**config.mk**
```make
export PLATFORM = ihp-sg13g2
export DESIGN_NAME = if_fetch_unit
export DESIGN_NICKNAME = d
export VERILOG_FILES = /design/src/rtl/if_fetch_unit.sv
export SDC_FILE = /design/constraint.sdc
export NUM_CORES = 1
export LEC_CHECK = 0
export CAP_MARGIN = 15
export CORE_MARGIN = 20
export CORE_UTILIZATION = 63
export CTS_BUF_LIST = sg13g2_buf_8
export CTS_CLUSTER_SIZE = 6
export DETAILED_ROUTE_END_ITERATION = 8
export DONT_BUFFER_PORTS = 1
export PLACE_DENSITY = 0.83
export SYNTH_ARGS = -nofsm -noshare
export SYNTH_HDL_FRONTEND = slang
export SYNTH_SLANG_ARGS = --single-unit
```
**constraint.sdc**
```tcl
create_clock -name i_clk -period 1.7 [get_ports i_clk]
set_clock_uncertainty 0.15 [all_clocks]
set_input_delay 0.085 -clock i_clk [delete_from_list [all_inputs] [get_ports i_clk]]
set_output_delay 0.085 -clock i_clk [all_outputs]
set_load 0.02 [all_outputs]
```
**src/rtl/if_fetch_unit.sv**
```systemverilog
// ----------------------------------------------------------------------------
// if_fetch_unit
// Instruction-fetch stage of the forwarding pipeline. Owns the PC, issues
// instruction-memory requests over a req/gnt + rvalid handshake, buffers
// returned instructions and drives the IF/ID pipeline register.
//
// Ports
//   i_clk, i_rst_n        clock, asynchronous active-low reset
//   i_stall_pc            hold the PC, issue no new request
//   i_stall_if_id         hold the IF/ID register
//   i_flush_if_id         squash IF/ID and every in-flight fetch
//   i_branch_target       redirect PC, valid while i_flush_if_id=1
//   o_imem_req/o_imem_addr, i_imem_gnt          request channel
//   i_imem_rvalid/i_imem_rdata                   in-order response channel
//   o_valid_id/o_pc_id/o_instr_id                IF/ID register
//
// Outstanding requests are tracked in a tag queue of {pc, epoch}. Responses
// whose epoch differs from the current one belong to a squashed path and are
// dropped. A request is issued only while tag-queue plus response-FIFO
// occupancy is below DEPTH, so every response always has a FIFO slot.
// ----------------------------------------------------------------------------
module if_fetch_unit #(
    parameter logic [31:0] RESET_PC  = 32'h0000_0000,
    parameter int unsigned DEPTH     = 2,
    parameter logic [31:0] NOP_INSTR = 32'h0000_0013
) (
    input  logic        i_clk,
    input  logic        i_rst_n,
    input  logic        i_stall_pc,
    input  logic        i_stall_if_id,
    input  logic        i_flush_if_id,
    input  logic [31:0] i_branch_target,
    output logic        o_imem_req,
    output logic [31:0] o_imem_addr,
    input  logic        i_imem_gnt,
    input  logic        i_imem_rvalid,
    input  logic [31:0] i_imem_rdata,
    output logic        o_valid_id,
    output logic [31:0] o_pc_id,
    output logic [31:0] o_instr_id
);

    localparam int unsigned PW = (DEPTH > 1) ? $clog2(DEPTH) : 1;
    localparam int unsigned CW = PW + 1;
    localparam logic [CW:0] DEPTH_W = (CW + 1)'(DEPTH);

    // Architectural state
    logic [31:0]   pc_q, pc_d;
    logic          epoch_q, epoch_d;
    logic          valid_id_q, valid_id_d;
    logic [31:0]   pc_id_q, pc_id_d;
    logic [31:0]   instr_id_q, instr_id_d;

    // Tag queue of outstanding requests
    logic [31:0]   tag_pc_q [DEPTH];
    logic          tag_ep_q [DEPTH];
    logic [PW-1:0] tag_wr_q, tag_wr_d, tag_rd_q, tag_rd_d;
    logic [CW-1:0] out_cnt_q, out_cnt_d;

    // Response FIFO of {pc, instr}
    logic [31:0]   fifo_pc_q    [DEPTH];
    logic [31:0]   fifo_instr_q [DEPTH];
    logic [PW-1:0] fifo_wr_q, fifo_wr_d, fifo_rd_q, fifo_rd_d;
    logic [CW-1:0] fifo_cnt_q, fifo_cnt_d;

    logic [CW:0]   in_use;
    logic          req, fire;
    logic          resp_pop, resp_ok;
    logic          fifo_nonempty, load_en, fifo_pop, bypass, fifo_push;
    logic [31:0]   head_pc;

    assign in_use = {1'b0, out_cnt_q} + {1'b0, fifo_cnt_q};
    // Gated by reset so the bus sees no request while the block is held.
    assign req  = i_rst_n && !i_stall_pc && !i_flush_if_id && (in_use < DEPTH_W);
    assign fire = req && i_imem_gnt;

    assign head_pc  = tag_pc_q[tag_rd_q];
    // An rvalid with nothing outstanding is ignored.
    assign resp_pop = i_imem_rvalid && (out_cnt_q != '0);
    // Responses arriving in a flush cycle are wrong-path by definition.
    assign resp_ok  = resp_pop && (tag_ep_q[tag_rd_q] == epoch_q) && !i_flush_if_id;

    assign fifo_nonempty = (fifo_cnt_q != '0);
    assign load_en       = !i_stall_if_id && !i_flush_if_id;
    assign fifo_pop      = load_en && fifo_nonempty;
    assign bypass        = load_en && !fifo_nonempty && resp_ok;
    assign fifo_push     = resp_ok && !bypass;

    always_comb begin
        // NOTE: every variable gets a default first, so no path can infer a latch.
        pc_d       = pc_q;
        epoch_d    = epoch_q;
        valid_id_d = valid_id_q;
        pc_id_d    = pc_id_q;
        instr_id_d = instr_id_q;

        tag_wr_d  = fire     ? tag_wr_q + PW'(1) : tag_wr_q;
        tag_rd_d  = resp_pop ? tag_rd_q + PW'(1) : tag_rd_q;
        out_cnt_d = out_cnt_q + CW'(fire) - CW'(resp_pop);

        fifo_wr_d  = fifo_push ? fifo_wr_q + PW'(1) : fifo_wr_q;
        fifo_rd_d  = fifo_pop  ? fifo_rd_q + PW'(1) : fifo_rd_q;
        fifo_cnt_d = fifo_cnt_q + CW'(fifo_push) - CW'(fifo_pop);

        if (i_flush_if_id) begin
            // Tag-queue entries survive with the old epoch and drain as dropped.
            pc_d       = i_branch_target;
            epoch_d    = ~epoch_q;
            fifo_wr_d  = '0;
            fifo_rd_d  = '0;
            fifo_cnt_d = '0;
            valid_id_d = 1'b0;
            instr_id_d = NOP_INSTR;
        end else begin
            if (fire) begin
                pc_d = pc_q + 32'd4;
            end
            if (load_en) begin
                if (fifo_nonempty) begin
                    valid_id_d = 1'b1;
                    pc_id_d    = fifo_pc_q[fifo_rd_q];
                    instr_id_d = fifo_instr_q[fifo_rd_q];
                end else if (resp_ok) begin
                    valid_id_d = 1'b1;
                    pc_id_d    = head_pc;
                    instr_id_d = i_imem_rdata;
                end else begin
                    valid_id_d = 1'b0;
                    instr_id_d = NOP_INSTR;
                end
            end
        end
    end

    // NOTE: sequential state uses non-blocking assignments only.
    always_ff @(posedge i_clk or negedge i_rst_n) begin
        if (!i_rst_n) begin
            pc_q       <= RESET_PC;
            epoch_q    <= 1'b0;
            valid_id_q <= 1'b0;
            pc_id_q    <= '0;
            instr_id_q <= NOP_INSTR;
            tag_wr_q   <= '0;
            tag_rd_q   <= '0;
            out_cnt_q  <= '0;
            fifo_wr_q  <= '0;
            fifo_rd_q  <= '0;
            fifo_cnt_q <= '0;
        end else begin
            pc_q       <= pc_d;
            epoch_q    <= epoch_d;
            valid_id_q <= valid_id_d;
            pc_id_q    <= pc_id_d;
            instr_id_q <= instr_id_d;
            tag_wr_q   <= tag_wr_d;
            tag_rd_q   <= tag_rd_d;
            out_cnt_q  <= out_cnt_d;
            fifo_wr_q  <= fifo_wr_d;
            fifo_rd_q  <= fifo_rd_d;
            fifo_cnt_q <= fifo_cnt_d;
        end
    end

    // NOTE: storage arrays are not reset; the occupancy counters guard every read.
    always_ff @(posedge i_clk) begin
        if (fire) begin
            tag_pc_q[tag_wr_q] <= pc_q;
            tag_ep_q[tag_wr_q] <= epoch_q;
        end
        if (fifo_push) begin
            fifo_pc_q[fifo_wr_q]    <= head_pc;
            fifo_instr_q[fifo_wr_q] <= i_imem_rdata;
        end
    end

    assign o_imem_req  = req;
    assign o_imem_addr = pc_q;
    assign o_valid_id  = valid_id_q;
    assign o_pc_id     = pc_id_q;
    assign o_instr_id  = instr_id_q;

    // A response with no outstanding request is a memory-side protocol error.
    rvalid_has_request: assert property (
        @(posedge i_clk) disable iff (!i_rst_n) !(i_imem_rvalid && (out_cnt_q == '0))
    );

endmodule

```
# Yosys cells after proc, flatten, opt, wreduce, memory -nomap -nowiden
# Memory sizes are Yosys's and may differ from the RTL's.
# Cells that the tools add are included.
totals:
  register_bits: 106
  wordCells: 75
  output_inout_bits: 98
  mem_bits_rw: 194
  in_bits: 71
  mem_count: 4
op_classes:
  addsub: 10
  muxes: 21
  n_bitwise: 2
  n_reduce_logical: 25
  eq_ne: 1
  order_cmp: 1
memory_table:
  columns: ["name", "depth", "word_bits", "rd", "rd_ports_with_merged_regs", "wr", "line", "text"]
  rows:
  - ["fifo_instr_q", 2, 32, 1, 0, 1, "62", "logic [31:0] fifo_instr_q [DEPTH];"]
  - ["fifo_pc_q", 2, 32, 1, 0, 1, "61", "logic [31:0] fifo_pc_q [DEPTH];"]
  - ["tag_pc_q", 2, 32, 1, 0, 1, "55", "logic [31:0] tag_pc_q [DEPTH];"]
  - ["tag_ep_q", 2, 1, 1, 0, 1, "56", "logic tag_ep_q [DEPTH];"]
ops:
  columns: ["operator", "count"]
  rows:
  - ["$mux W32", 8]
  - ["$add A32 B3 Y32 const B", 1]
  - ["$reduce_bool A2 Y1", 7]
  - ["$logic_and A1 B1 Y1", 12]
  - ["$mux W1", 12]
  - ["$logic_not A1 Y1", 5]
  - ["$add A1 B1 Y1 const B", 4]
  - ["$add A2 B1 Y2", 2]
  - ["$sub A2 B1 Y2", 2]
  - ["$add A2 B2 Y3", 1]
  - ["$lt A3 B2 Y1 const B", 1]
  - ["$reduce_and A3 Y1", 1]
  - ["$mux W2", 1]
  - ["$not A1 Y1", 2]
  - ["$eq A1 B1 Y1", 1]

# Depth between registers and ports, before layout
depth:
  word_depth: 10
  depth_mapped: 9
  depth_no_buf: 5

# Least setup slack after synthesis
# Ideal clock, no wire load.
synth_path:
  path_type: "register to register"
  startpoint: "register pc_q[4] (netlist: o_imem_addr[4])"
  endpoint: "register pc_q[18] (netlist: o_imem_addr[18])"
  n_path_buf: 2
  stages_incl_launch_ff: 8
  arrival_time_ns: 1.247
  slack_ns: 0.182
  period_less_slack_ns: 1.518
  required_ns: 1.429
  setup_ns: 0.121
  path_cell_list: "dfrbpq_1 -> buf_16 -> nand4_1 -> nor4_2 -> buf_8 -> nand4_1 -> mux2_1 -> nand2_1"
synth_between:
  elab_chain_len: 3
synth_rtl:
  columns: ["item", "line", "text"]
  rows:
  - ["start: declaration", "48", "logic [31:0] pc_q, pc_d;"]
  - ["start signal: assignment", "150", "pc_q <= pc_d;"]
  - ["$add A32 B3 Y32", "116", "pc_d = pc_q + 32'd4;"]
  - ["$mux W32", "115", "if (fire) begin"]
  - ["$mux W32", "105", "if (i_flush_if_id) begin"]
# No other way between the ends. The select of a mux whose other input is x is not followed.
# A chain may end at the register's enable or synchronous reset.

# Worst setup path after layout
layout_path:
  startpoint: "register tag_rd_q"
  endpoint: "register instr_id_q[19] (netlist: o_instr_id[19])"
layout_between:
  elab_chain_len: 8
layout_rtl:
  columns: ["item", "line", "text"]
  rows:
  - ["start: declaration", "57", "logic [PW-1:0] tag_wr_q, tag_wr_d, tag_rd_q, tag_rd_d;"]
  - ["start signal: assignment", "156", "tag_rd_q <= tag_rd_d;"]
  - ["$mem_v2 Z2 W1", null, null]
  - ["$eq A1 B1 Y1", "81", "assign resp_ok = resp_pop && (tag_ep_q[tag_rd_q] == epoch_q) && !i_flush_if_id;"]
  - ["$logic_and A1 B1 Y1 (2 in a row)", "81", null]
  - ["$mux W32", "123", "end else if (resp_ok) begin"]
  - ["$mux W32", "119", "if (fifo_nonempty) begin"]
  - ["$mux W32", "118", "if (load_en) begin"]
  - ["$mux W32", "105", null]
  - ["end signal: assignment", "154", "instr_id_q <= instr_id_d;"]
  - ["end: declaration", "52", "logic [31:0] instr_id_q, instr_id_d;"]
# No other way between the ends. The select of a mux whose other input is x is not followed.

==> implementation parameters <==
Parameter                              Value

Run status
  Result of the run    finished, violations left
  Failing checks    negative hold slack, max-fanout violations

Floorplan
  Die X-Extent    between 200 and 250 µm
  Die outline height    about 240 µm
  Initial standard-cell utilization of the core    between 60% and 70%
  Tap cell count    0
  DIE AREA    between 0.05 and 0.06 mm²
  Placement Rows    52
  Number of ports placed on the die boundary    169
  Total core area    approximately 0.039 mm²

Setup path
  Critical Path Slowest Stage Cell    sg13g2_dfrbpq_2
  Sort of element at the start of the critical path    flop
  Critical path arrival    1640 ps
  Crit-path max FO    8
  Setup crit end kind    flop
  Bufs and invs on worst path    3
  Path type of the worst setup path    flop to flop
  Gate family responsible for the most delay along the worst path    buffers and inverters
  Most numerous cell on the critical path    sg13g2_buf_2
  Sequence of cells on the critical path    mux2_1 -> buf_1 -> xor2_1 -> nor2_1 -> nand3_1 -> buf_2 -> buf_2 -> o21ai_1
  Stage delay of the slowest cell on the critical path    roughly 210 ps
  Required time reported for the critical path endpoint    between 1500 and 2000 ps

Power and ir drop
  Sequential share of power    62.8%
  Proportion of power drawn by the clock network    approximately 22%
  Max IR drop VDD    ~0.012 V
  Combinational share of power    15.0%
  Internal power    between 0.015 and 0.02 W
  Power density of the placed cells    ~700 mW/mm²
  Leakage power of the design    ~800 nW
  Overall Power    around 0.021 W
  Sw Ratio    20.89%
  Switching power summed over all nets    approximately 0.0044 W

STA
  Number of endpoints failing setup at the final stage    0
  Final-report max-slew violation count    0
  FMAX    a little over 600 MHz
  Actual slew at the worst max-slew pin    about 660 ps
  Number of max-fanout violations in the final report    3
  Final Hold Violating Endpoints    10
  Final-layout worst hold slack    -15.21 ps
  Post-layout min period    ~1600 ps
  Tcrit/Tclk final    between 90% and 100%
  Headroom to the max-slew limit    73.71%

Run
  Number of maximum-capacitance constraint violations    0

Yosys
  Number of warnings printed during yosys synthesis    1
  Synthesized area    0.02539 mm²
  Post-synth cell types    33
  Sequential share of the synthesized area    around 58%
  FF+latch count, synth    300
  Leading register cell type out of synthesis    sg13g2_dfrbpq_1
  Avg Cell Area, Syn    approximately 21 µm²
  Cells after synthesis    roughly 1200

Global route
  Global router's overall resource usage    roughly 11%
  Number of global-route vias before repair    approximately 11000
  Initial antenna violation count    0
  Largest net degree at the start of global routing    about 110
  Remaining global-route overflow    0
  Global-route wire length before repair    between 70000 and 80000 µm

Layout
  # diodes    0
  Post-layout net count    about 1700
  Proportion of layout cells with a drive suffix above 1    under 10%
  Final core utilization    between 70% and 80%
  Register area    between 0.01 and 0.015 mm²
  Area of the multi-input gates    ~0.0092 mm²
  Area delta synth->final    19.69%
  Final cell count without fillers    1646
  Number of fillers in the final layout    1432

CTS
  Maximum number of buffers from clock root to sink    3
  Clock tree from TritonCTS    done
  Clock buffer count from CTS    around 60
  Number of clock sinks seen by CTS    300
  Clock tree root driver cell    sg13g2_buf_8
  Clk pin slew, worst setup/hold paths    around 30 ps
  H-tree depth reported by CTS    3
  Worst skew pair latency    around 300 ps

Routing
  Total number of vias    10334
  Final WL    between 50000 and 60000 µm
  Vias per cell    ~6.3
  Number of remaining DRC errors    0
  Routed wirelength normalized by instance count    30.61 µm
  Remaining antenna violation count after routing    0
  Detail Route Metal3 WL    around 22000 µm
  Detailed router's first-iteration violation count    approximately 830
  WL Metal2    ~26000 µm
  Amount of wire on Metal4 after detailed routing    ~2300 µm
  DRT Pass-1 Iters    5

Place
  Routability-driven placement congestion ratio    approximately 0.56
  Detailed Place HPWL    roughly 34000 µm
  Placed Cells incl. Taps    ~1500
  Port bufs    0

Hold path
  Type of the worst min-delay path    primary input to flop
area by class of cell:
cell class,instances,share of cell area [%]
clock buffers,65,5.044
inverters,86,1.540
multi-input cells,739,30.11
flip-flops and latches,300,48.36
tie cells,194,4.633
repair buffers,262,10.31
timing repair:
| item | in CTS | in global routing |
|---|---|---|
| gates resized for setup | 4 | 25 |
| setup buffers | 1 | 11 |
| hold buffers | 90 | 6 |
| endpoints found under the hold margin | 254 | 62 |
| endpoints found under the setup margin | 17 | 111 |
| pin swaps | 1 | 7 |
through the flow:
step	worst slack [ps]	hold slack [ps]	setup TNS, ps	cell area [µm²]
5_1_grt	-11.30	2.326	-28.23	30390
3_5_place_dp	-184.3	23.92	-1219	26990
4_1_cts	2.616	-265.3	0	30020
3_3_place_gp	34.75	14.74	0	26990
2_1_floorplan	182.1	8.823	0	26790
6_report	55.03	-15.21	0	30390
registers in the layout (all words and copies together), names as in the netlist:
name          flops
epoch_q           1
fifo_cnt_q        2
fifo_instr_q     64
fifo_pc_q        64
fifo_rd_q         1
fifo_wr_q         1
o_imem_addr      32
o_instr_id       32
o_pc_id          32
o_valid_id        1
out_cnt_q         2
tag_ep_q          2
tag_pc_q         64
tag_rd_q          1
tag_wr_q          1
logic make-up (layout without fill, tap and decap cells):
family	count (synthesis)	count (layout)	synth area share [%]
flops	300	300	57.89
simple gates	270	270	9.490
mux	248	248	17.74
compound gates	211	211	8.177
buf+inv	191	413	6.110
xor+xnor	10	10	0.5717
other cells	1	194	0.02859
placed cells by master (no fill, tap or decap), types with 5 or more instances in the layout:
master	Yosys	layout
sg13g2_nand2_1	71	70
sg13g2_mux2_1	246	246
sg13g2_nor2b_1	10	9
sg13g2_a22oi_1	85	85
sg13g2_dfrbpq_1	300	299
sg13g2_nand2b_1	38	38
sg13g2_nand3_1	67	67
sg13g2_buf_2	11	28
sg13g2_buf_8	7	76
sg13g2_nor2_1	26	26
sg13g2_xnor2_1	7	7
sg13g2_buf_1	74	117
sg13g2_dlygate4sd3_1	0	94
sg13g2_o21ai_1	110	110
sg13g2_nor3_1	10	9
sg13g2_and2_1	5	5
sg13g2_a21oi_1	13	13
sg13g2_buf_4	10	10
sg13g2_tiehi	1	194
sg13g2_nand4_1	16	16
sg13g2_inv_1	86	86
per-layer routing:
metal	track usage, %	part of all wire, %	vias up
Metal5	0	0.083	-
Metal4	0.2927	4.5	8
Metal1	-	-	5187
Metal3	17.31	45	408
Metal2	27.56	51	4731
worst register-to-register path, stage delays in order, from the launching register on:
cell,delay [ps]
sg13g2_dfrbpq_2,210
sg13g2_mux2_1,190
sg13g2_buf_1,80
sg13g2_xor2_1,110
sg13g2_nor2_1,150
sg13g2_nand3_1,140
sg13g2_buf_2,170
sg13g2_buf_2,150
sg13g2_o21ai_1,130
worst paths after layout:
| path | from | end | slack (ps) | cells past startpoint |
|---|---|---|---|---|
| hold / removal | i_flush_if_id | o_pc_id[14] | -20 | 3 |
| setup / recovery | tag_rd_q | o_instr_id[19] | 60 | 8 |
| setup reg to reg | tag_rd_q | o_instr_id[19] | 60 | 8 |
| max in group asynchronous | i_rst_n | o_imem_addr[18] | 330 | 4 |
| min in group asynchronous | i_rst_n | epoch_q | 340 | 2 |
| hold reg to reg | tag_pc_q[1][11] | tag_pc_q[1][11] | 140 | 2 |
Yosys cell counts, types with 4 or more instances:
master / count / area [µm²]
sg13g2_nand3_1: 67 / 607.8
sg13g2_buf_4: 10 / 145.2
sg13g2_nand2_1: 71 / 515.3
sg13g2_mux2_1: 246 / 4463
sg13g2_and3_1: 4 / 50.80
sg13g2_nor2_1: 26 / 188.7
sg13g2_nor2b_1: 10 / 90.72
sg13g2_a22oi_1: 85 / 922.1
sg13g2_buf_1: 74 / 537.1
sg13g2_and2_1: 5 / 45.36
sg13g2_buf_2: 11 / 99.79
sg13g2_and4_1: 4 / 58.06
sg13g2_a21oi_1: 13 / 117.9
sg13g2_dfrbpq_1: 300 / 14700
sg13g2_nand3b_1: 4 / 50.80
sg13g2_xnor2_1: 7 / 101.6
sg13g2_nor3_1: 10 / 90.72
sg13g2_o21ai_1: 110 / 997.9
sg13g2_buf_8: 7 / 165.1
sg13g2_nand4_1: 16 / 174.2
sg13g2_inv_1: 86 / 468.1
sg13g2_nand2b_1: 38 / 344.7
power groups by stage:
stage	combinational (W)	clock, W	sequential, W
floorplan	0.00233	0	0.0130
global placement	0.00272	0	0.0133
detailed placement	0.00283	0	0.0133
CTS	0.00304	0.00468	0.0133
global route	0.00347	0.00494	0.0134
finish	0.00316	0.00468	0.0132
(Power assumes the default switching activity.)
